Note: the PDK is modified. The flow below ran on IHP SG13G2 with a modified .lib file, in which the cells' delays, pin capacitances and power were randomly rescaled. The results are therefore not those of the original IHP SG13G2. The other PDK files (.lef, .gds, wire RC) are unchanged.

File: src/rtl/seven_seg_scan_if.sv
// Display-side bundle for seven_seg_scan: value/decimal-point requests in,
// active-low anode/segment/dp lines out.
interface seven_seg_scan_if #(
    parameter int unsigned DIGITS = 4
);
    logic [4*DIGITS-1:0] value;
    logic [DIGITS-1:0]   dp_in;
    logic [DIGITS-1:0]   an;
    logic [6:0]          seg;
    logic                dp;

    modport master (
        output value,
        output dp_in,
        input  an,
        input  seg,
        input  dp
    );

    modport slave (
        input  value,
        input  dp_in,
        output an,
        output seg,
        output dp
    );
endinterface

File: src/rtl/seven_seg_scan.sv
// Time-multiplexed common-anode seven-segment scanner with anode dead time and per-frame
// value latching. Define SEVSEG_LZB_EN to enable leading-zero blanking.
module seven_seg_scan #(
    parameter int unsigned DIGITS      = 4,
    parameter int unsigned DEAD_CYCLES = 4
) (
    input  logic              clk,
    input  logic              reset,
    input  logic              scan_clk,
    seven_seg_scan_if.slave   bus
);

    localparam int unsigned           IdxW     = $clog2(DIGITS);
    localparam logic [IdxW-1:0]       LastIdx  = IdxW'(DIGITS - 1);
    localparam logic [7:0]            DeadLoad = 8'(DEAD_CYCLES);
    localparam logic [DIGITS-1:0]     AnOne    = DIGITS'(1);

    typedef enum logic [1:0] {StIdle, StDead, StDrive} state_e;

    // scan_clk is asynchronous: two sync flops, third flop for edge detection
    logic sync1_q, sync2_q, sync3_q;
    logic tick;

    always_ff @(posedge clk or negedge reset) begin
        if (!reset) begin
            sync1_q <= 1'b0;
            sync2_q <= 1'b0;
            sync3_q <= 1'b0;
        end else begin
            sync1_q <= scan_clk;
            sync2_q <= sync1_q;
            sync3_q <= sync2_q;
        end
    end

    assign tick = sync2_q & ~sync3_q;

    state_e              state_q, state_d;
    logic [IdxW-1:0]     idx_q, idx_d;
    logic [7:0]          dead_q, dead_d;
    logic [4*DIGITS-1:0] shadow_val_q, shadow_val_d;
    logic [DIGITS-1:0]   shadow_dp_q, shadow_dp_d;

    always_ff @(posedge clk or negedge reset) begin
        if (!reset) begin
            state_q      <= StIdle;
            idx_q        <= LastIdx;
            dead_q       <= '0;
            shadow_val_q <= '0;
            shadow_dp_q  <= '0;
        end else begin
            state_q      <= state_d;
            idx_q        <= idx_d;
            dead_q       <= dead_d;
            shadow_val_q <= shadow_val_d;
            shadow_dp_q  <= shadow_dp_d;
        end
    end

    always_comb begin
        state_d      = state_q;
        idx_d        = idx_q;
        dead_d       = dead_q;
        shadow_val_d = shadow_val_q;
        shadow_dp_d  = shadow_dp_q;
        if (tick) begin
            idx_d = (idx_q == LastIdx) ? '0 : idx_q + IdxW'(1);
            // Frame start: latch the whole display so a frame never tears
            if (idx_d == '0) begin
                shadow_val_d = bus.value;
                shadow_dp_d  = bus.dp_in;
            end
            if (DeadLoad == 8'd0) begin
                state_d = StDrive;
                dead_d  = '0;
            end else begin
                state_d = StDead;
                dead_d  = DeadLoad;
            end
        end else begin
            case (state_q)
                StIdle: ;
                StDead: begin
                    if (dead_q <= 8'd1) begin
                        state_d = StDrive;
                        dead_d  = '0;
                    end else begin
                        dead_d = dead_q - 8'd1;
                    end
                end
                StDrive: ;
                default: state_d = StIdle;
            endcase
        end
    end

    function automatic logic [6:0] hex_to_seg(input logic [3:0] nib);
        logic [6:0] s;
        case (nib)
            4'h0:    s = 7'b1000000;
            4'h1:    s = 7'b1111001;
            4'h2:    s = 7'b0100100;
            4'h3:    s = 7'b0110000;
            4'h4:    s = 7'b0011001;
            4'h5:    s = 7'b0010010;
            4'h6:    s = 7'b0000010;
            4'h7:    s = 7'b1111000;
            4'h8:    s = 7'b0000000;
            4'h9:    s = 7'b0010000;
            4'hA:    s = 7'b0001000;
            4'hB:    s = 7'b0000011;
            4'hC:    s = 7'b1000110;
            4'hD:    s = 7'b0100001;
            4'hE:    s = 7'b0000110;
            default: s = 7'b0001110;
        endcase
        return s;
    endfunction

    logic [3:0] nib_d;
    logic       blank_d;

    assign nib_d = shadow_val_d[{idx_d, 2'b00} +: 4];

`ifdef SEVSEG_LZB_EN
    logic [DIGITS-1:0] blank_mask;
    logic              zero_run;

    // Digit i blanks when it and every more-significant nibble are zero; digit 0 never does
    always_comb begin
        blank_mask = '0;
        zero_run   = 1'b1;
        for (int i = DIGITS - 1; i > 0; i--) begin
            zero_run      = zero_run & (shadow_val_d[4*i +: 4] == 4'h0);
            blank_mask[i] = zero_run;
        end
    end

    assign blank_d = blank_mask[idx_d];
`else
    assign blank_d = 1'b0;
`endif

    // Outputs are registered from next-state so they change on the same edge as the state
    logic [DIGITS-1:0] an_q, an_d;
    logic [6:0]        seg_q, seg_d;
    logic              dp_q, dp_d;

    always_comb begin
        an_d  = '1;
        seg_d = 7'h7F;
        dp_d  = 1'b1;
        if (state_d == StDrive) begin
            an_d  = ~(AnOne << idx_d);
            seg_d = blank_d ? 7'h7F : hex_to_seg(nib_d);
            dp_d  = ~shadow_dp_d[idx_d];
        end
    end

    always_ff @(posedge clk or negedge reset) begin
        if (!reset) begin
            an_q  <= '1;
            seg_q <= 7'h7F;
            dp_q  <= 1'b1;
        end else begin
            an_q  <= an_d;
            seg_q <= seg_d;
            dp_q  <= dp_d;
        end
    end

    assign bus.an  = an_q;
    assign bus.seg = seg_q;
    assign bus.dp  = dp_q;

endmodule

File: src/flat_wrapper.sv
// flat-port wrapper written by rule: the top's interface ports become plain ports
module seven_seg_scan_flat 
#(
    parameter int unsigned DIGITS      = 4,
    parameter int unsigned DEAD_CYCLES = 4
)
  (clk, reset, scan_clk, bus_value, bus_dp_in, bus_an, bus_seg, bus_dp);
  seven_seg_scan_if #(.DIGITS(DIGITS)) bus_i ();
  input  logic clk;
  input  logic reset;
  input  logic scan_clk;
  input wire logic [$bits(bus_i.value)-1:0] bus_value;
  input wire logic [$bits(bus_i.dp_in)-1:0] bus_dp_in;
  output wire logic [$bits(bus_i.an)-1:0] bus_an;
  output wire logic [$bits(bus_i.seg)-1:0] bus_seg;
  output wire logic [$bits(bus_i.dp)-1:0] bus_dp;
  assign bus_i.value = bus_value;
  assign bus_i.dp_in = bus_dp_in;
  assign bus_an = bus_i.an;
  assign bus_seg = bus_i.seg;
  assign bus_dp = bus_i.dp;
  seven_seg_scan #(.DIGITS(DIGITS), .DEAD_CYCLES(DEAD_CYCLES)) u_core (.clk(clk), .reset(reset), .scan_clk(scan_clk), .bus(bus_i));
endmodule
File: config.mk
export PLATFORM = ihp-sg13g2
export DESIGN_NAME = seven_seg_scan_flat
export DESIGN_NICKNAME = d
export VERILOG_FILES = /design/src/rtl/seven_seg_scan_if.sv /design/src/rtl/seven_seg_scan.sv /design/src/flat_wrapper.sv
export SDC_FILE = /design/constraint.sdc
export NUM_CORES = 1
export LEC_CHECK = 0
export BUFFER_PORTS_ARGS = -buffer_cell sg13g2_buf_2
export CAP_MARGIN = 20
export CORE_MARGIN = 35
export CORE_UTILIZATION = 50
export CTS_CLUSTER_SIZE = 5
export DETAILED_ROUTE_END_ITERATION = 16
export LIB_FILES = /design/modified/sg13g2_stdcell_typ_1p20V_25C.lib
export PLACE_DENSITY = 0.73
export SYNTH_ARGS = -nofsm -noshare
export SYNTH_HDL_FRONTEND = slang
export SYNTH_SLANG_ARGS = --single-unit
File: constraint.sdc
create_clock -name clk -period 2.6 [get_ports clk]
set_input_delay 0.78 -clock clk [delete_from_list [all_inputs] [get_ports clk]]
set_output_delay 0.78 -clock clk [all_outputs]
set_load 0.02 [all_outputs]
File: ihp-sg13g2_excerpts/config.mk
# Excerpt of ihp-sg13g2/config.mk
# A value set with ?= is a default, which the design's own settings replace.
export DONT_USE_CELLS += \
sg13g2_lgcp_1 \
sg13g2_sighold \
sg13g2_slgcp_1 \
sg13g2_dfrbp_2
export CORE_MARGIN ?= 17.5
export PLACE_DENSITY ?= 0.65
export MIN_ROUTING_LAYER    ?= Metal2
export MAX_ROUTING_LAYER    ?= Metal5
File: ihp-sg13g2_excerpts/tech.lef
# Excerpt of ihp-sg13g2/lef/sg13g2_tech.lef
LAYER Metal1
  TYPE ROUTING ;
  DIRECTION HORIZONTAL ;
  PITCH 0.42 ;
  WIDTH 0.16 ;
END Metal1
LAYER Metal2
  TYPE ROUTING ;
  DIRECTION VERTICAL ;
  PITCH 0.48 ;
  WIDTH 0.20 ;
END Metal2
LAYER Metal3
  TYPE ROUTING ;
  DIRECTION HORIZONTAL ;
  PITCH 0.42 ;
  WIDTH 0.20 ;
END Metal3
LAYER Metal4
  TYPE ROUTING ;
  DIRECTION VERTICAL ;
  PITCH 0.48 ;
  WIDTH 0.20 ;
END Metal4
LAYER Metal5
  TYPE ROUTING ;
  DIRECTION HORIZONTAL ;
  PITCH 0.42 ;
  WIDTH 0.20 ;
END Metal5
# Excerpt of ihp-sg13g2/lef/sg13g2_stdcell.lef
SITE CoreSite
  CLASS CORE ;
  SIZE 0.48 BY 3.78 ;
END CoreSite
File: ihp-sg13g2_excerpts/setRC.tcl
# Excerpt of ihp-sg13g2/setRC.tcl
# kohm/um and pF/um, for estimates until the routed wires are extracted.
set_layer_rc -layer Metal2 -resistance 2.53519E-03 -capacitance 1.69121E-04
set_layer_rc -layer Metal3 -resistance 1.54329E-03 -capacitance 1.82832E-04
set_layer_rc -layer Metal4 -resistance 6.31424E-04 -capacitance 1.66454E-04
set_layer_rc -layer Metal5 -resistance 6.84051E-04 -capacitance 8.57431E-05
set_wire_rc -signal -resistance 2.07259E-03 -capacitance 1.73072E-04
set_wire_rc -clock -resistance 2.48603E-03 -capacitance 1.44812E-04
File: ihp-sg13g2_excerpts/modified/cells.lib
/* modified .lib: these are not the original PDK's values */
/* Excerpt of the modified library that the flow read. It holds, for a selection of cell families,
   the type with the most total area after synthesis (run 1). Some cells of the worst setup path
   after synthesis (run 1) are included. Delay tables are given for some arcs of that path, cut to
   the rows and columns near its slews and loads. Where several tables fit an arc's edges, the
   slowest sets its delay; tables that set no delay on this path are left out. Further tables are
   examples, with their first few index points only. Other cells, attributes and tables are omitted.
   */
/* /design/modified/sg13g2_stdcell_typ_1p20V_25C.lib (modified) */
library (sg13g2_stdcell_typ_1p20V_25C) {
  delay_model : table_lookup;
  capacitive_load_unit (1,pf);
  leakage_power_unit : "1pW";
  time_unit : "1ns";
  voltage_unit : "1V";
  nom_voltage : 1.2;
  power_lut_template (POWER_7x7ds1) {
    variable_1 : input_transition_time;
    variable_2 : total_output_net_capacitance;
  }
  lu_table_template (TIMING_DELAY_7x7ds1) {
    variable_1 : input_net_transition;
    variable_2 : total_output_net_capacitance;
  }
  power_lut_template (passive_POWER_7x1ds1) {
    variable_1 : input_transition_time;
  }
  cell (sg13g2_a21o_1) {
    area : 12.7008;
    pin (X) {
      direction : "output";
      function : "((A1*A2)+B1)";
      max_capacitance : 0.3;
      timing () {
        related_pin : "B1";
        timing_sense : positive_unate;
        timing_type : combinational;
        when : "(A1 * !A2)";
        cell_fall (TIMING_DELAY_7x7ds1) {
          index_1 ("0.0966, 0.174");
          index_2 ("0.001, 0.0234");
          values ( \
            "0.153188, 0.234419", \
            "0.182698, 0.265827" \
          );
        }
      }
    }
    pin (A1) {
      direction : "input";
      capacitance : 0.00323392;
    }
    pin (A2) {
      direction : "input";
      capacitance : 0.00334073;
    }
    pin (B1) {
      direction : "input";
      capacitance : 0.00313164;
    }
  }
  cell (sg13g2_a21oi_1) {
    area : 9.072;
    cell_leakage_power : 147.675;
    pin (Y) {
      direction : "output";
      function : "!((A1*A2)+B1)";
      max_capacitance : 0.3;
      timing () {
        related_pin : "A2";
        timing_sense : negative_unate;
        timing_type : combinational;
        cell_rise (TIMING_DELAY_7x7ds1) {
          index_1 ("0.0186, 0.0966, 0.174");
          index_2 ("0.001, 0.0234");
          values ( \
            "0.0686819, 0.233064", \
            "0.103906, 0.274546", \
            "0.12517, 0.309345" \
          );
        }
      }
    }
    pin (A1) {
      direction : "input";
      capacitance : 0.00358656;
    }
    pin (A2) {
      direction : "input";
      capacitance : 0.00362889;
    }
    pin (B1) {
      direction : "input";
      capacitance : 0.00342517;
    }
  }
  cell (sg13g2_a221oi_1) {
    area : 14.5152;
    pin (Y) {
      direction : "output";
      function : "!((A1*A2)+(B1*B2)+C1)";
      max_capacitance : 0.3;
      timing () {
        related_pin : "A1";
        timing_sense : negative_unate;
        timing_type : combinational;
        when : "(A2 * B1 * !B2 * !C1)";
        cell_rise (TIMING_DELAY_7x7ds1) {
          index_1 ("0.0186, 0.0966");
          index_2 ("0.001, 0.0234");
          values ( \
            "0.133487, 0.384188", \
            "0.168921, 0.42225" \
          );
        }
      }
    }
    pin (A1) {
      direction : "input";
      capacitance : 0.00353019;
    }
    pin (A2) {
      direction : "input";
      capacitance : 0.00357294;
    }
    pin (B1) {
      direction : "input";
      capacitance : 0.00348019;
    }
    pin (B2) {
      direction : "input";
      capacitance : 0.0035945;
    }
    pin (C1) {
      direction : "input";
      capacitance : 0.00339852;
    }
  }
  cell (sg13g2_a22oi_1) {
    area : 10.8486;
    pin (Y) {
      direction : "output";
      function : "!((A1*A2)+(B1*B2))";
      max_capacitance : 0.3;
      timing () {
        related_pin : "A2";
        timing_sense : negative_unate;
        timing_type : combinational;
        when : "(A1 * B1)";
        cell_fall (TIMING_DELAY_7x7ds1) {
          index_1 ("0.3294, 0.6408, 1.263");
          index_2 ("0.001, 0.0234, 0.039");
          values ( \
            "0.160571, 0.334193, 0.427466", \
            "0.211789, 0.440862, 0.554039", \
            "0.2797, 0.599505, 0.745561" \
          );
        }
      }
    }
    pin (A1) {
      direction : "input";
      capacitance : 0.0036933;
    }
    pin (A2) {
      direction : "input";
      capacitance : 0.00368387;
    }
    pin (B1) {
      direction : "input";
      capacitance : 0.00361507;
    }
    pin (B2) {
      direction : "input";
      capacitance : 0.00358831;
    }
  }
  cell (sg13g2_and4_1) {
    area : 14.5152;
    cell_leakage_power : 230.902;
    pin (X) {
      direction : "output";
      function : "(A*B*C*D)";
      max_capacitance : 0.3;
      timing () {
        related_pin : "A";
        timing_sense : positive_unate;
        timing_type : combinational;
        cell_rise (TIMING_DELAY_7x7ds1) {
          index_1 ("0.0186, 0.0966, 0.174");
          index_2 ("0.001, 0.0234, 0.039");
          values ( \
            "0.0887507, 0.153387, 0.18893", \
            "0.112211, 0.177382, 0.212862", \
            "0.131372, 0.197258, 0.232974" \
          );
        }
      }
    }
    pin (A) {
      direction : "input";
      capacitance : 0.00327028;
    }
    pin (B) {
      direction : "input";
      capacitance : 0.00344419;
    }
    pin (C) {
      direction : "input";
      capacitance : 0.00343784;
    }
    pin (D) {
      direction : "input";
      capacitance : 0.00344883;
    }
  }
  cell (sg13g2_buf_1) {
    area : 7.2576;
    cell_leakage_power : 136.793;
    pin (X) {
      direction : "output";
      function : "A";
      max_capacitance : 0.3;
      timing () {
        related_pin : "A";
        timing_sense : positive_unate;
        timing_type : combinational;
        cell_rise (TIMING_DELAY_7x7ds1) {
          index_1 ("0.0186, 0.0966");
          index_2 ("0.001, 0.0234");
          values ( \
            "0.0492039, 0.114162", \
            "0.0821446, 0.147736" \
          );
        }
      }
    }
    pin (A) {
      direction : "input";
      capacitance : 0.00310084;
    }
  }
  cell (sg13g2_dfrbpq_1) {
    area : 48.9888;
    cell_leakage_power : 556.462;
    pin (Q) {
      direction : "output";
      function : "IQ";
      max_capacitance : 0.3;
      timing () {
        related_pin : "CLK";
        timing_sense : non_unate;
        timing_type : rising_edge;
        cell_rise (TIMING_DELAY_7x7ds1) {
          index_1 ("0.0186, 0.0966");
          index_2 ("0.001, 0.0234");
          values ( \
            "0.196953, 0.279161", \
            "0.244293, 0.327225" \
          );
        }
      }
    }
    pin (CLK) {
      direction : "input";
      capacitance : 0.00368367;
      internal_power () {
        rise_power (passive_POWER_7x1ds1) {
          index_1 ("0.0186, 0.0966, 0.174");
          values ( \
            "0.00673855, 0.0065029, 0.00651901" \
          );
        }
      }
    }
    pin (D) {
      direction : "input";
      capacitance : 0.00188809;
    }
    pin (RESET_B) {
      direction : "input";
      capacitance : 0.00676526;
    }
    ff (IQ,IQN) {
      clear : "RESET_B'";
      clocked_on : "CLK";
      next_state : "D";
    }
  }
  cell (sg13g2_inv_1) {
    area : 5.4432;
    cell_leakage_power : 76.2339;
    pin (Y) {
      direction : "output";
      function : "!(A)";
      max_capacitance : 0.3;
      timing () {
        related_pin : "A";
        timing_sense : negative_unate;
        timing_type : combinational;
        cell_rise (TIMING_DELAY_7x7ds1) {
          index_1 ("0.0186, 0.0966");
          index_2 ("0.001, 0.0234, 0.039");
          values ( \
            "0.0172743, 0.0713134, 0.107635", \
            "0.0334601, 0.106998, 0.144767" \
          );
        }
      }
    }
    pin (A) {
      direction : "input";
      capacitance : 0.00384238;
    }
  }
  cell (sg13g2_mux2_1) {
    area : 18.144;
    cell_leakage_power : 445.874;
    pin (X) {
      direction : "output";
      function : "(!S*A0)+(S*A1)";
      max_capacitance : 0.3;
      timing () {
        related_pin : "A0";
        timing_sense : positive_unate;
        timing_type : combinational;
        cell_rise (TIMING_DELAY_7x7ds1) {
          index_1 ("0.0186, 0.0966");
          index_2 ("0.001, 0.0234");
          values ( \
            "0.0637652, 0.120764", \
            "0.0924288, 0.149696" \
          );
        }
      }
      internal_power () {
        related_pin : "S";
        rise_power (POWER_7x7ds1) {
          index_1 ("0.0186, 0.0966");
          index_2 ("0.001, 0.0234");
          values ( \
            "0.00553683, 0.005769", \
            "0.00548111, 0.00570151" \
          );
        }
      }
    }
    pin (A0) {
      direction : "input";
      capacitance : 0.00386496;
    }
    pin (A1) {
      direction : "input";
      capacitance : 0.00400961;
    }
    pin (S) {
      direction : "input";
      capacitance : 0.00701993;
    }
  }
  cell (sg13g2_nand2_1) {
    area : 7.2576;
    cell_leakage_power : 102.369;
    pin (Y) {
      direction : "output";
      function : "!(A*B)";
      max_capacitance : 0.3;
      timing () {
        related_pin : "A";
        timing_sense : negative_unate;
        timing_type : combinational;
        cell_rise (TIMING_DELAY_7x7ds1) {
          index_1 ("0.0186, 0.0966, 0.174");
          index_2 ("0.001, 0.0234, 0.039");
          values ( \
            "0.0184016, 0.0703568, 0.105378", \
            "0.0354015, 0.104906, 0.141176", \
            "0.0438852, 0.132279, 0.172882" \
          );
        }
      }
      internal_power () {
        related_pin : "B";
        rise_power (POWER_7x7ds1) {
          index_1 ("0.0186, 0.0966, 0.174");
          index_2 ("0.001, 0.0234");
          values ( \
            "0.00187979, 0.00202197", \
            "0.00173278, 0.00189078", \
            "0.00184489, 0.00183136" \
          );
        }
      }
    }
    pin (A) {
      direction : "input";
      capacitance : 0.0034054;
    }
    pin (B) {
      direction : "input";
      capacitance : 0.00351418;
    }
  }
  cell (sg13g2_nor2_1) {
    area : 7.2576;
    cell_leakage_power : 167.505;
    pin (Y) {
      direction : "output";
      function : "!(A+B)";
      max_capacitance : 0.3;
      timing () {
        related_pin : "A";
        timing_sense : negative_unate;
        timing_type : combinational;
        cell_rise (TIMING_DELAY_7x7ds1) {
          index_1 ("0.0186, 0.0966, 0.174");
          index_2 ("0.001, 0.0234");
          values ( \
            "0.0385921, 0.159084", \
            "0.0603618, 0.187717", \
            "0.0721906, 0.2127" \
          );
        }
      }
    }
    pin (A) {
      direction : "input";
      capacitance : 0.00307109;
    }
    pin (B) {
      direction : "input";
      capacitance : 0.00294825;
    }
  }
  cell (sg13g2_o21ai_1) {
    area : 9.072;
    cell_leakage_power : 224.153;
    pin (Y) {
      direction : "output";
      function : "!((A1+A2)*B1)";
      max_capacitance : 0.3;
      timing () {
        related_pin : "A1";
        timing_sense : negative_unate;
        timing_type : combinational;
        cell_rise (TIMING_DELAY_7x7ds1) {
          index_1 ("0.0186, 0.0966, 0.174");
          index_2 ("0.001, 0.0234");
          values ( \
            "0.0795414, 0.266116", \
            "0.113464, 0.304678", \
            "0.135522, 0.33768" \
          );
        }
      }
    }
    pin (A1) {
      direction : "input";
      capacitance : 0.003911;
    }
    pin (A2) {
      direction : "input";
      capacitance : 0.0038751;
    }
    pin (B1) {
      direction : "input";
      capacitance : 0.00372317;
    }
  }
  cell (sg13g2_or3_1) {
    area : 12.7008;
    cell_leakage_power : 217.023;
    pin (X) {
      direction : "output";
      function : "(A+B+C)";
      max_capacitance : 0.3;
      timing () {
        related_pin : "A";
        timing_sense : positive_unate;
        timing_type : combinational;
        cell_rise (TIMING_DELAY_7x7ds1) {
          index_1 ("0.0186, 0.0966");
          index_2 ("0.001, 0.0234");
          values ( \
            "0.0516451, 0.105758", \
            "0.0843536, 0.138782" \
          );
        }
      }
    }
    pin (A) {
      direction : "input";
      capacitance : 0.00246452;
    }
    pin (B) {
      direction : "input";
      capacitance : 0.00240125;
    }
    pin (C) {
      direction : "input";
      capacitance : 0.00228293;
    }
  }
  cell (sg13g2_xnor2_1) {
    area : 14.5152;
    cell_leakage_power : 403.168;
    pin (Y) {
      direction : "output";
      function : "!(A^B)";
      max_capacitance : 0.3;
      timing () {
        related_pin : "A";
        timing_sense : non_unate;
        timing_type : combinational;
        cell_rise (TIMING_DELAY_7x7ds1) {
          index_1 ("0.0186, 0.0966, 0.174");
          index_2 ("0.001, 0.0234, 0.039");
          values ( \
            "0.0505884, 0.173366, 0.257003", \
            "0.0762022, 0.203282, 0.287257", \
            "0.0921139, 0.229121, 0.313822" \
          );
        }
      }
    }
    pin (A) {
      direction : "input";
      capacitance : 0.00809538;
    }
    pin (B) {
      direction : "input";
      capacitance : 0.00732717;
    }
  }
}
Results with the modified .lib:
* Cells and area after synthesis (run 1), for the excerpt's cell types
** Instances and area
- dfrbpq_1 :: number 47, area 2302.5 µm²
- mux2_1 :: number 27, area 489.9 µm²
- nand2_1 :: number 17, area 123.4 µm²
- inv_1 :: number 18, area 98.0 µm²
- a21oi_1 :: number 10, area 90.7 µm²
- a221oi_1 :: number 6, area 87.1 µm²
- and4_1 :: number 6, area 87.1 µm²
- o21ai_1 :: number 9, area 81.6 µm²
- a22oi_1 :: number 7, area 75.9 µm²
- nor2_1 :: number 10, area 72.6 µm²
- buf_1 :: number 6, area 43.5 µm²
- xnor2_1 :: number 2, area 29.0 µm²
- a21o_1 :: number 2, area 25.4 µm²
- or3_1 :: number 1, area 12.7 µm²
- other types (12) :: number 47, area 475.4 µm²
- all cells :: number 215, area 4094.8 µm²

* Cell delays on the worst setup path before layout (run 1)
OpenSTA, ideal clock, no wires.
** Start of the path
- Path type :: input to register
- Arrival at the input port :: 0.7800 ns
** Arcs
- a221oi_1 :: pins A1->Y, edge in and out fall->rise, input transition 0.0000 ns, fanout 6, output load 0.0218 pF, arc delay 0.3575 ns
- a22oi_1 :: pins A2->Y, edge in and out rise->fall, input transition 0.4229 ns, fanout 2, output load 0.0066 pF, arc delay 0.2233 ns
- a21o_1 :: pins B1->X, edge in and out fall->fall, input transition 0.1431 ns, fanout 1, output load 0.0036 pF, arc delay 0.1804 ns
- a21oi_1 :: pins A2->Y, edge in and out fall->rise, input transition 0.0396 ns, fanout 1, output load 0.0019 pF, arc delay 0.0846 ns
** End of the path
- Arrival :: 1.6258 ns
- Data required time :: 2.4379 ns
- Setup slack :: 0.8121 ns

Results with the modified .lib:
==> results of run 1 <==
-- kinds of logic (layout without fill, tap and decap cells) --
logic type	count (synthesis)	after routing	share of synthesized area (%)
compound gates	34	34	8.81
flops	47	47	56.2
xor+xnor	2	2	0.709
simple gates	78	78	17.8
buf+inv	27	78	4.48
mux	27	27	12.0
-- metal layers --
metal | vias up | track usage [%] | share of wire [%]
Metal1 | 903 | - | -
Metal2 | 744 | 8.81 | 50
Metal4 | 0 | 0 | 1.3
Metal3 | 25 | 6.31 | 49
Metal5 | - | 0 | 0
-- state kept, by name (all words and copies together) (netlist names) --
name,count
u_core.sync1_q,1
u_core.bus.seg,7
u_core.bus.an,4
u_core.sync3_q,1
u_core.shadow_dp_q,4
u_core.state_q,2
u_core.bus.dp,1
u_core.sync2_q,1
u_core.shadow_val_q,16
u_core.dead_q,8
u_core.idx_q,2
-- area by class of cell --
cell class	count	share of cell area, %
inverters	18	2.14
clock buffers	9	2.86
multi-input cells	141	35.2
flip-flops and latches	47	50.4
repair buffers	50	9.29
clock inverters	1	0.119
-- power by group --
part / internal, mW / switching [mW]
logic: 0.304 / 0.548
clock network: 0.0990 / 0.177
registers: 0.825 / 0.119
-- worst min path at each step --
stage | startpoint | endpoint | slack [ns] | cells past startpoint
after global routing | u_core.sync1_q$_DFF_PN0_ | u_core.sync2_q$_DFF_PN0_ | 0.27 | 0
after global placement | u_core.sync1_q$_DFF_PN0_ | u_core.sync2_q$_DFF_PN0_ | 0.24 | 0
after detailed placement | u_core.sync1_q$_DFF_PN0_ | u_core.sync2_q$_DFF_PN0_ | 0.24 | 0
after CTS | u_core.sync1_q$_DFF_PN0_ | u_core.sync2_q$_DFF_PN0_ | 0.26 | 0
after floorplan | u_core.sync1_q$_DFF_PN0_ | u_core.sync2_q$_DFF_PN0_ | 0.24 | 0
final | u_core.sync1_q$_DFF_PN0_ | u_core.sync2_q$_DFF_PN0_ | 0.26 | 0
-- critical path: cells and delay by family, from the launching register on --
kind	cells	cell delay, ns
xor+xnor	1	0.23
flops	1	0.25
compound gates	3	1.11
simple gates	2	0.30
-- per-stage QoR --
stage	setup WS, ns	instance area (sq um)	util [%]	instances	total power [mW]
after floorplan	0.812	4100	-	215	1.60
after global placement	0.522	4430	56.5	256	1.78
after detailed placement	0.478	4430	56.5	256	1.80
after CTS	0.559	4570	58.3	266	2.08
after global routing	0.407	4570	58.3	266	2.22
final	0.537	4570	58.3	266	2.07
-- layout by cell type (no fill, tap or decap), drive strengths merged --
cell and instances:
a21o 2, a21oi 10, a221oi 6, a22oi 7, and2 6, and3 3, and4 6, buf 59
dfrbpq 47, inv 19, mux2 27, nand2 17, nand2b 7, nand3 6, nand3b 1, nand4 6
nor2 10, nor2b 5, nor3 7, nor4 3, o21ai 9, or3 1, xnor2 2
==> metrics.txt, run 1 <==
status=finished clean; IO Count=35; vias in the first global route=1675; ys flop type=dfrbpq_1; reg-to-reg startpoint=u_core.sync2_q$_DFF_PN0_; crit path to=u_core.bus.seg[0]$_DFF_PN1_; routed length on Metal2=3450 microns; share of cells above drive strength 1=16.5%; vias=1672; WL Metal4=90 microns; initial core utilization=52.2%; Die ar.=0.0258 sq mm; crit path kind=reg2reg; CTS Hold Buffers Added=0; number of max-fanout violations in the final report=0; RSZ-0062 raised after global routing=no; Max Freq=485 MHz; count leader, synth=dfrbpq_1; Max Slew Vio Count=0; Hold Slack=0.257 ns; final net count=290; largest net degree at the start of global routing=9; cell count after synthesis=215; gr ovfl total=0; Final Setup Violations=0; post-synthesis cell area=0.00410 sq mm; top cells by count, synth=dfrbpq_1 (47), mux2_1 (27), inv_1 (18), nand2_1 (17); CP required=2.67 ns; Synth-to-Final Area Change=11.6%; multi-input logic area=0.00161 sq mm; Hold Path Class=reg2reg; worst-path fanout max=8; Slew @ Worst Pin=0.626 ns; Critical Path AT=2.14 ns; worst skew pair latency=0.24 ns; syn nets=238; WL Metal3=3390 microns; post-synthesis sequential area ratio=56.2%; total track usage=3.72%; tapcell count=0; TNS Setup=0 ns; r2r worst-path depth=6; normalized max-slew margin=75.0%; final wirelength=6930 microns; Antenna Cells=0; largest area contributor in the netlist=dfrbpq_1; first-pass GRT wire length=10800 microns; count of warnings emitted by yosys=1; Slowest cell on crit path=a221oi_1; Pleak=296 nW; Pwr Density=453 mW/mm^2; # H-tree levels=3; root buf cell=buf_4; clk sink count=47; Yosys top cell area share=56.2%; Synth cell types=26; Yosys reg bits=47; Fin. Hold Viols=0; clock slew at reported path FFs=0.05 ns; post-CTS resize count=0; post-route ant nets=0; Peak VDD IR=0.00414 V; DRC=0; cell row count=23; DRT iter0 DRCs=93; vias per cell=6.29; cells along the critical path=nor2b_2, xnor2_1, a221oi_1, a22oi_1, a21o_1, nor3_1; fillcell total=424; core area=0.00785 sq mm; fin crit period=2.06 ns; Die W=161 microns; postcts setup bufs=0; register area=0.00230 sq mm; DP Wirelength=5500 microns; worst reg2reg endpoint=u_core.bus.seg[0]$_DFF_PN1_; post-route clock period utilization=79.3%; Num CTS Buffers=9; clk buf depth=2; Vert. Die Dim=161 microns; GP Congestion=0.500; max cap viols=0; wire length per cell=26.0 microns; Crit. Startpoint=u_core.sync2_q$_DFF_PN0_; PortBufs=34; syn avg cell area=19.0 sq um; CTS tree=built; CP startpoint kind=flop; TritonRoute pass-1 iters=4; R2R Setup Slk=0.54 ns; clk_skew=0.00402 ns; initial antenna violation count=0; crit path capture type=flop; CP max stage delay=0.60 ns; Synth area leaders=dfrbpq_1 (56%), mux2_1 (12%), nand2_1 (3.0%), inv_1 (2.4%), a21oi_1 (2.2%)
Note: power is estimated with default switching activity, not from simulation.
==> run 2, diff against run 1 <==
PLACE_DENSITY = 0.76   (was 0.73)
clock period = 1.8 ns   (was 2.6 ns; I/O delays follow)
Results with the modified .lib:
==> run 2 against run 1 <==
Net effect: routed wire length up 0.49%; cell area rose by 1.4%; clock skew up 0.0014 ns; sequential cell count is the same; first-iteration DRC count up 3.2%; global-route usage is essentially flat.
==> metrics.txt, run 2 (synthesis results as in run 1) <==
status=finished clean; Max Freq=589 MHz (+22%); commonest cells after routing, fill and taps aside=dfrbpq_1 (47), buf_2 (41), mux2_1 (27); Peak VDD IR=0.00859 V (+110%); Hold Slack=0.253 ns (-0.00319 ns); CP required=1.89 ns (-0.78 ns); final wirelength=6960 microns (+0.49%); Metal3 usage=6.67% (+0.36 points); reg-to-reg startpoint=u_core.sync2_q$_DFF_PN0_; CP max stage delay=0.32 ns (-0.28 ns); busiest grt layer=Metal2; Fin. Hold Viols=0 (unchanged); post-route ant nets=0 (unchanged); cell row count=23 (unchanged); wire length per cell=25.5 microns (-2.1%); cell family with most CP delay=compound AO/OA/AOI/OAI gates; normalized max-slew margin=87.4% (+12 points); Max Slew Vio Count=0 (unchanged); vias per cell=6.23 (-0.93%); fin crit period=1.70 ns (-0.366 ns); DP Wirelength=5550 microns (+1.0%); commonest non-fill, non-tap cell in the layout=dfrbpq_1; Die W=161 microns (unchanged); Largest Register=u_core.shadow_val_q; DRC=0 (unchanged); IO Count=35 (unchanged); fillcell total=412 (-2.8%); Vert. Die Dim=161 microns (unchanged); clk sink count=47 (unchanged); largest net degree at the start of global routing=9 (unchanged); worst slack at placement=0.0775 ns (-0.400 ns); post-route clock period utilization=94.3% (+15 points); final net count=297 (+2.4%); Slew @ Worst Pin=0.316 ns (-0.310 ns); Final Setup Violations=0 (unchanged); # H-tree levels=3 (unchanged); Pleak=296 nW (-0.17%); Antenna Cells=0 (unchanged); gr ovfl total=0 (unchanged); final setup margin=0.103 ns (-0.434 ns); vias in the first global route=1776 (+6.0%); clock slew at reported path FFs=0.05 ns (about the same); hold path startpoint=u_core.sync1_q$_DFF_PN0_; RSZ-0062 raised after global routing=no; initial antenna violation count=0 (unchanged); Die ar.=0.0258 sq mm (unchanged); CP Buf/Inv Count=1 (+1); crit path kind=reg2reg; CTS tree=built; max cap viols=0 (unchanged); root buf cell=buf_4; post-layout util=59.1% (+0.81 points); CP startpoint kind=flop; Num CTS Buffers=9 (unchanged); Slowest cell on crit path=a221oi_1; first-pass GRT wire length=10800 microns (-0.26%); Pwr Density=655 mW/mm^2 (+44%); number of max-fanout violations in the final report=0 (unchanged); tapcell count=0 (unchanged); max FFs per register=16 (unchanged); total track usage=3.71% (-0.011 points); Metal4 GRT Util=0% (unchanged); Hold EP=u_core.sync2_q$_DFF_PN0_; r2r worst-path depth=7 (+1); clk buf depth=2 (unchanged); core area=0.00785 sq mm (unchanged); crit path capture type=flop; cells along the critical path=nor2b_2, buf_2, mux2_1, nand2_1, a221oi_1, a21o_1, a21oi_1; clk_skew=0.00539 ns (+0.00137 ns); TritonRoute pass-1 iters=4 (unchanged); Hold Path Depth=0 (unchanged); TNS Setup=0 ns (unchanged); DRT iter0 DRCs=96 (+3.2%); GP Congestion=0.502 (+0.32%); Hold Path Class=reg2reg; vias=1700 (+1.7%); R2R Setup Slk=0.10 ns (-0.43 ns); Synth-to-Final Area Change=13.2%; Crit path depth=7 (+1); worst-path fanout max=8 (unchanged); initial core utilization=52.2% (unchanged); share of cells above drive strength 1=18.7% (+2.1 points); worst skew pair latency=0.24 ns (about the same); worst reg2reg endpoint=u_core.bus.seg[5]$_DFF_PN1_; CTS Hold Buffers Added=0 (unchanged); PortBufs=34 (unchanged); Critical Path AT=1.79 ns (-0.35 ns); grt Metal2 use=8.30% (-0.51 points)
run 2: metal layers:
| layer | share of wire [%] | routed length (microns) | vias up |
|---|---|---|---|
| Metal3 | 50 | 3470 | 27 |
| Metal4 | 1.8 | 128 | 0 |
| Metal2 | 48 | 3370 | 755 |
| Metal1 | - | - | 918 |
| Metal5 | 0 | 0 | - |
run 2: timing repair:
action / 4_1_cts / 5_1_grt
setup buffers: 0 / 1
gates resized for setup: 0 / 1
endpoints found under the setup margin: 0 / 5
run 2: through the flow:
stage	std cells	total power [mW]	cell area, sq um
final	273	3.04	4630
after global routing	273	3.25	4630
after CTS	272	3.04	4620
after global placement	262	2.60	4490
after floorplan	215	2.30	4100
after detailed placement	262	2.63	4490
run 2: layout make-up:
cell class / count / area [sq um] / area share (%)
Clock buffer: 9 / 131 / 2.82
Clock inverter: 1 / 5.44 / 0.117
Inverter: 18 / 98.0 / 2.11
Multi-Input combinational cell: 141 / 1610 / 34.7
Sequential cell: 47 / 2300 / 49.7
Timing Repair Buffer: 57 / 488 / 10.5
run 2: worst max path at each step:
| stage | from | end | slack [ns] |
|---|---|---|---|
| 2_1_floorplan | u_core.sync2_q$_DFF_PN0_ | u_core.bus.seg[5]$_DFF_PN1_ | 0.24 |
| 3_3_place_gp | bus_value[2] | u_core.bus.seg[4]$_DFF_PN1_ | 0.14 |
| 3_5_place_dp | u_core.sync2_q$_DFF_PN0_ | u_core.bus.seg[5]$_DFF_PN1_ | 0.08 |
| 4_1_cts | u_core.sync2_q$_DFF_PN0_ | u_core.bus.seg[5]$_DFF_PN1_ | 0.05 |
| 5_1_grt | u_core.sync2_q$_DFF_PN0_ | u_core.bus.seg[5]$_DFF_PN1_ | 0.01 |
| 6_report | u_core.sync2_q$_DFF_PN0_ | u_core.bus.seg[5]$_DFF_PN1_ | 0.10 |
run 2: report_power, final:
group | internal, mW | total (mW) | switching [mW]
logic | 0.468 | 1.27 | 0.800
clock network | 0.143 | 0.397 | 0.253
registers | 1.19 | 1.37 | 0.179
==> run 3, diff against run 2 <==
ABC_AREA = 1   (was unset)
PLACE_DENSITY = 0.72   (was 0.76)
clock period = 1.7 ns   (was 1.8 ns; I/O delays follow)
Results with the modified .lib:
==> run 3 against run 2 <==
Net effect: sequential share of layout area is 5.5 points lower; core utilization up 0.75 points; highest routed layer unchanged; synthesized cell count rose by 57%; non-clock buffer count rose by 1; global-route usage up 0.47 points; cell area increased by 12%; die area is 7.2% higher; clock power up 11%; via count is 27% higher.
==> metrics.txt, run 3 <==
status=finished clean; sequential power share=41.9% (-3.3 points); clk_skew=0.00692 ns (+0.00154 ns); Yosys reg bits=47 (unchanged); tapcell count=0 (unchanged); fin crit period=1.55 ns (-0.149 ns); Pwr Density=636 mW/mm^2 (-3.0%); WL Metal3=4000 microns (+15%); count leader, synth=nand2_1; Hold Path Depth=0 (unchanged); DRT iter0 DRCs=98 (+2.1%); crit path to=u_core.bus.seg[6]$_DFF_PN1_; largest net degree at the start of global routing=9 (unchanged); Synth cell types=26 (unchanged); uppermost layer routed=Metal4; PortBufs=34 (unchanged); RSZ-0062 raised after global routing=no; r2r worst-path depth=13 (+6); cell row count=24 (+4.3%); GP Congestion=0.499 (-0.62%); max cap viols=0 (unchanged); DP Wirelength=6860 microns (+24%); number of max-fanout violations in the final report=0 (unchanged); routed length on Metal2=4440 microns (+32%); commonest non-fill, non-tap cell in the layout=nand2_1; TNS Setup=0 ns (unchanged); Num CTS Buffers=9 (unchanged); final net count=425 (+43%); max FFs per register=16 (unchanged); top cells by count, synth=nand2_1 (99), inv_1 (49), nor2_1 (48), dfrbpq_1 (47), nand2b_1 (21); Pleak=309 nW (+4.6%); crit path capture type=flop; Max Slew Vio Count=0 (unchanged); Final Setup Violations=0 (unchanged); fillcell total=510 (+24%); Pint=1.92 mW (+6.7%); post-layout util=59.8% (+0.75 points); Crit. Startpoint=u_core.sync3_q$_DFF_PN0_; Psw=1.39 mW (+13%); # H-tree levels=3 (unchanged); Vert. Die Dim=166 microns (+3.6%); clk buf depth=2 (unchanged); IO Count=35 (unchanged); non-filler cells, final=401 (+47%); Peak VDD IR=0.00512 V (-40%); count of warnings emitted by yosys=1 (unchanged); vias per cell=5.40 (-13%); gr ovfl total=0 (unchanged); total track usage=4.18% (+0.47 points); root buf cell=buf_4; commonest cells after routing, fill and taps aside=nand2_1 (99), inv_1 (50), nor2_1 (48); post-layout instance area=0.00521 sq mm (+12%); Yosys top cell area share=49.7% (-6.5 points); CTS tree=built; worst-path fanout max=8 (unchanged); Slew @ Worst Pin=0.434 ns (+0.118 ns); Max Freq=646 MHz (+9.7%); switch share=41.9% (+1.3 points); core area=0.00871 sq mm (+11%); cell count after synthesis=338 (+57%); syn avg cell area=13.7 sq um (-28%); post-synthesis sequential area ratio=49.7% (-6.5 points); vias=2165 (+27%); crit path kind=reg2reg; Post-DP Area=0.00505 sq mm (+13%); Critical Path AT=1.65 ns (-0.14 ns); placed cell count=388 (+48%); initial core utilization=53.1% (+0.95 points); initial antenna violation count=0 (unchanged); DRC=0 (unchanged); vias in the first global route=2144 (+21%); ys flop type=dfrbpq_1; clock share of power=13.3% (+0.2 points); multi-input logic area=0.00198 sq mm (+23%); TritonRoute pass-1 iters=4 (unchanged); clk sink count=47 (unchanged); Die ar.=0.0276 sq mm (+7.2%); Synth area leaders=dfrbpq_1 (50%), nand2_1 (16%), nor2_1 (7.5%), inv_1 (5.8%), nand2b_1 (4.1%); register area=0.00230 sq mm (unchanged); R2R Setup Slk=0.15 ns (+0.05 ns); post-route clock period utilization=91.0% (-3.2 points); Largest Register=u_core.shadow_val_q; worst reg2reg endpoint=u_core.bus.seg[6]$_DFF_PN1_; final wirelength=8540 microns (+23%); worst skew pair latency=0.26 ns (+0.02 ns); first-pass GRT wire length=13000 microns (+20%); Antenna Cells=0 (unchanged); post-synthesis cell area=0.00463 sq mm (+13%); wire length per cell=21.3 microns (-16%); CP startpoint kind=flop; Fin. Hold Viols=0 (unchanged); post-route ant nets=0 (unchanged); Hold Path Class=reg2reg; Synth-to-Final Area Change=12.5%; share of cells above drive strength 1=17.0% (-1.7 points); WL Metal4=104 microns (-19%); normalized max-slew margin=82.7% (-4.7 points); Comb power frac=44.8% (+3.0 points); clock slew at reported path FFs=0.05 ns (about the same); largest area contributor in the netlist=dfrbpq_1; CP required=1.80 ns (-0.09 ns); syn nets=361 (+52%); Die W=166 microns (+3.6%); reg-to-reg startpoint=u_core.sync3_q$_DFF_PN0_
==> run 3: changes by cell type after synthesis, moves of 9 or more <==
cell,before,now
nand2_1,17,99
nor2_1,10,48
inv_1,18,49
mux2_1,27,4
nand2b_1,7,21
nor2_2,0,11
a21oi_1,10,1
==> run 3: worst min path at each step <==
stage                             startpoint                        to  slack [ns]
floorplan           u_core.sync1_q$_DFF_PN0_  u_core.sync2_q$_DFF_PN0_        0.24
global placement    u_core.sync1_q$_DFF_PN0_  u_core.sync2_q$_DFF_PN0_        0.24
detailed placement  u_core.sync1_q$_DFF_PN0_  u_core.sync2_q$_DFF_PN0_        0.24
CTS                 u_core.sync1_q$_DFF_PN0_  u_core.sync2_q$_DFF_PN0_        0.26
global route        u_core.sync1_q$_DFF_PN0_  u_core.sync2_q$_DFF_PN0_        0.28
finish              u_core.sync1_q$_DFF_PN0_  u_core.sync2_q$_DFF_PN0_        0.26
==> run 3: cell families after synthesis <==
group | Yosys count | share of synthesized area, %
AOI/OAI and AO/OA | 12 | 2.39
xor gates and xnor gates | 2 | 0.627
buffers and inverters | 56 | 7.57
DFF | 47 | 49.7
muxes | 4 | 1.57
and+or+nand+nor | 217 | 38.1
==> run 3: what timing repair did <==
action | CTS | global route
hold buffers | 0 | 0
setup buffers | 0 | 3
resized for setup | 0 | 0
endpoints found under the setup margin | 0 | 6
==> run 3: routing by layer <==
metal,vias up,track usage (%)
Metal5,-,0
Metal4,0,0
Metal3,20,7.13
Metal2,957,9.85
Metal1,1188,-
==> run 3: cell type report <==
class	instances	area share (%)
Inverter	51	5.47
Timing Repair Buffer	58	9.79
Multi-Input combinational cell	235	37.9
Clock inverter	1	0.104
Sequential cell	47	44.2
Clock buffer	9	2.51
==> run 3: stage by stage <==
stage,total power [mW],setup slack (ns),hold slack (ns)
2_1_floorplan,2.49,0.394,0.235
6_report,3.31,0.153,0.257
3_3_place_gp,2.86,0.177,0.242
3_5_place_dp,2.88,0.145,0.244
5_1_grt,3.57,0.0133,0.281
4_1_cts,3.33,0.132,0.261
==> run 3: power by group through the flow <==
| stage | Combinational, mW | Clock [mW] | Sequential, mW |
|---|---|---|---|
| 2_1_floorplan | 1.12 | 0 | 1.37 |
| 3_3_place_gp | 1.46 | 0 | 1.40 |
| 3_5_place_dp | 1.48 | 0 | 1.40 |
| 4_1_cts | 1.48 | 0.452 | 1.39 |
| 5_1_grt | 1.66 | 0.498 | 1.41 |
| 6_report | 1.48 | 0.439 | 1.39 |
==> run 3: worst max-delay path, cell delays in order (launching register included) <==
cell      delay, ns
dfrbpq_1       0.25
inv_1          0.05
nand3_1        0.16
nor2_2         0.17
buf_1          0.22
nand2b_1       0.08
nand2_1        0.04
nor2_1         0.03
nor2_1         0.05
nand2_1        0.09
nor2_2         0.10
nand2b_1       0.07
nor2_1         0.03
nor2_1         0.05
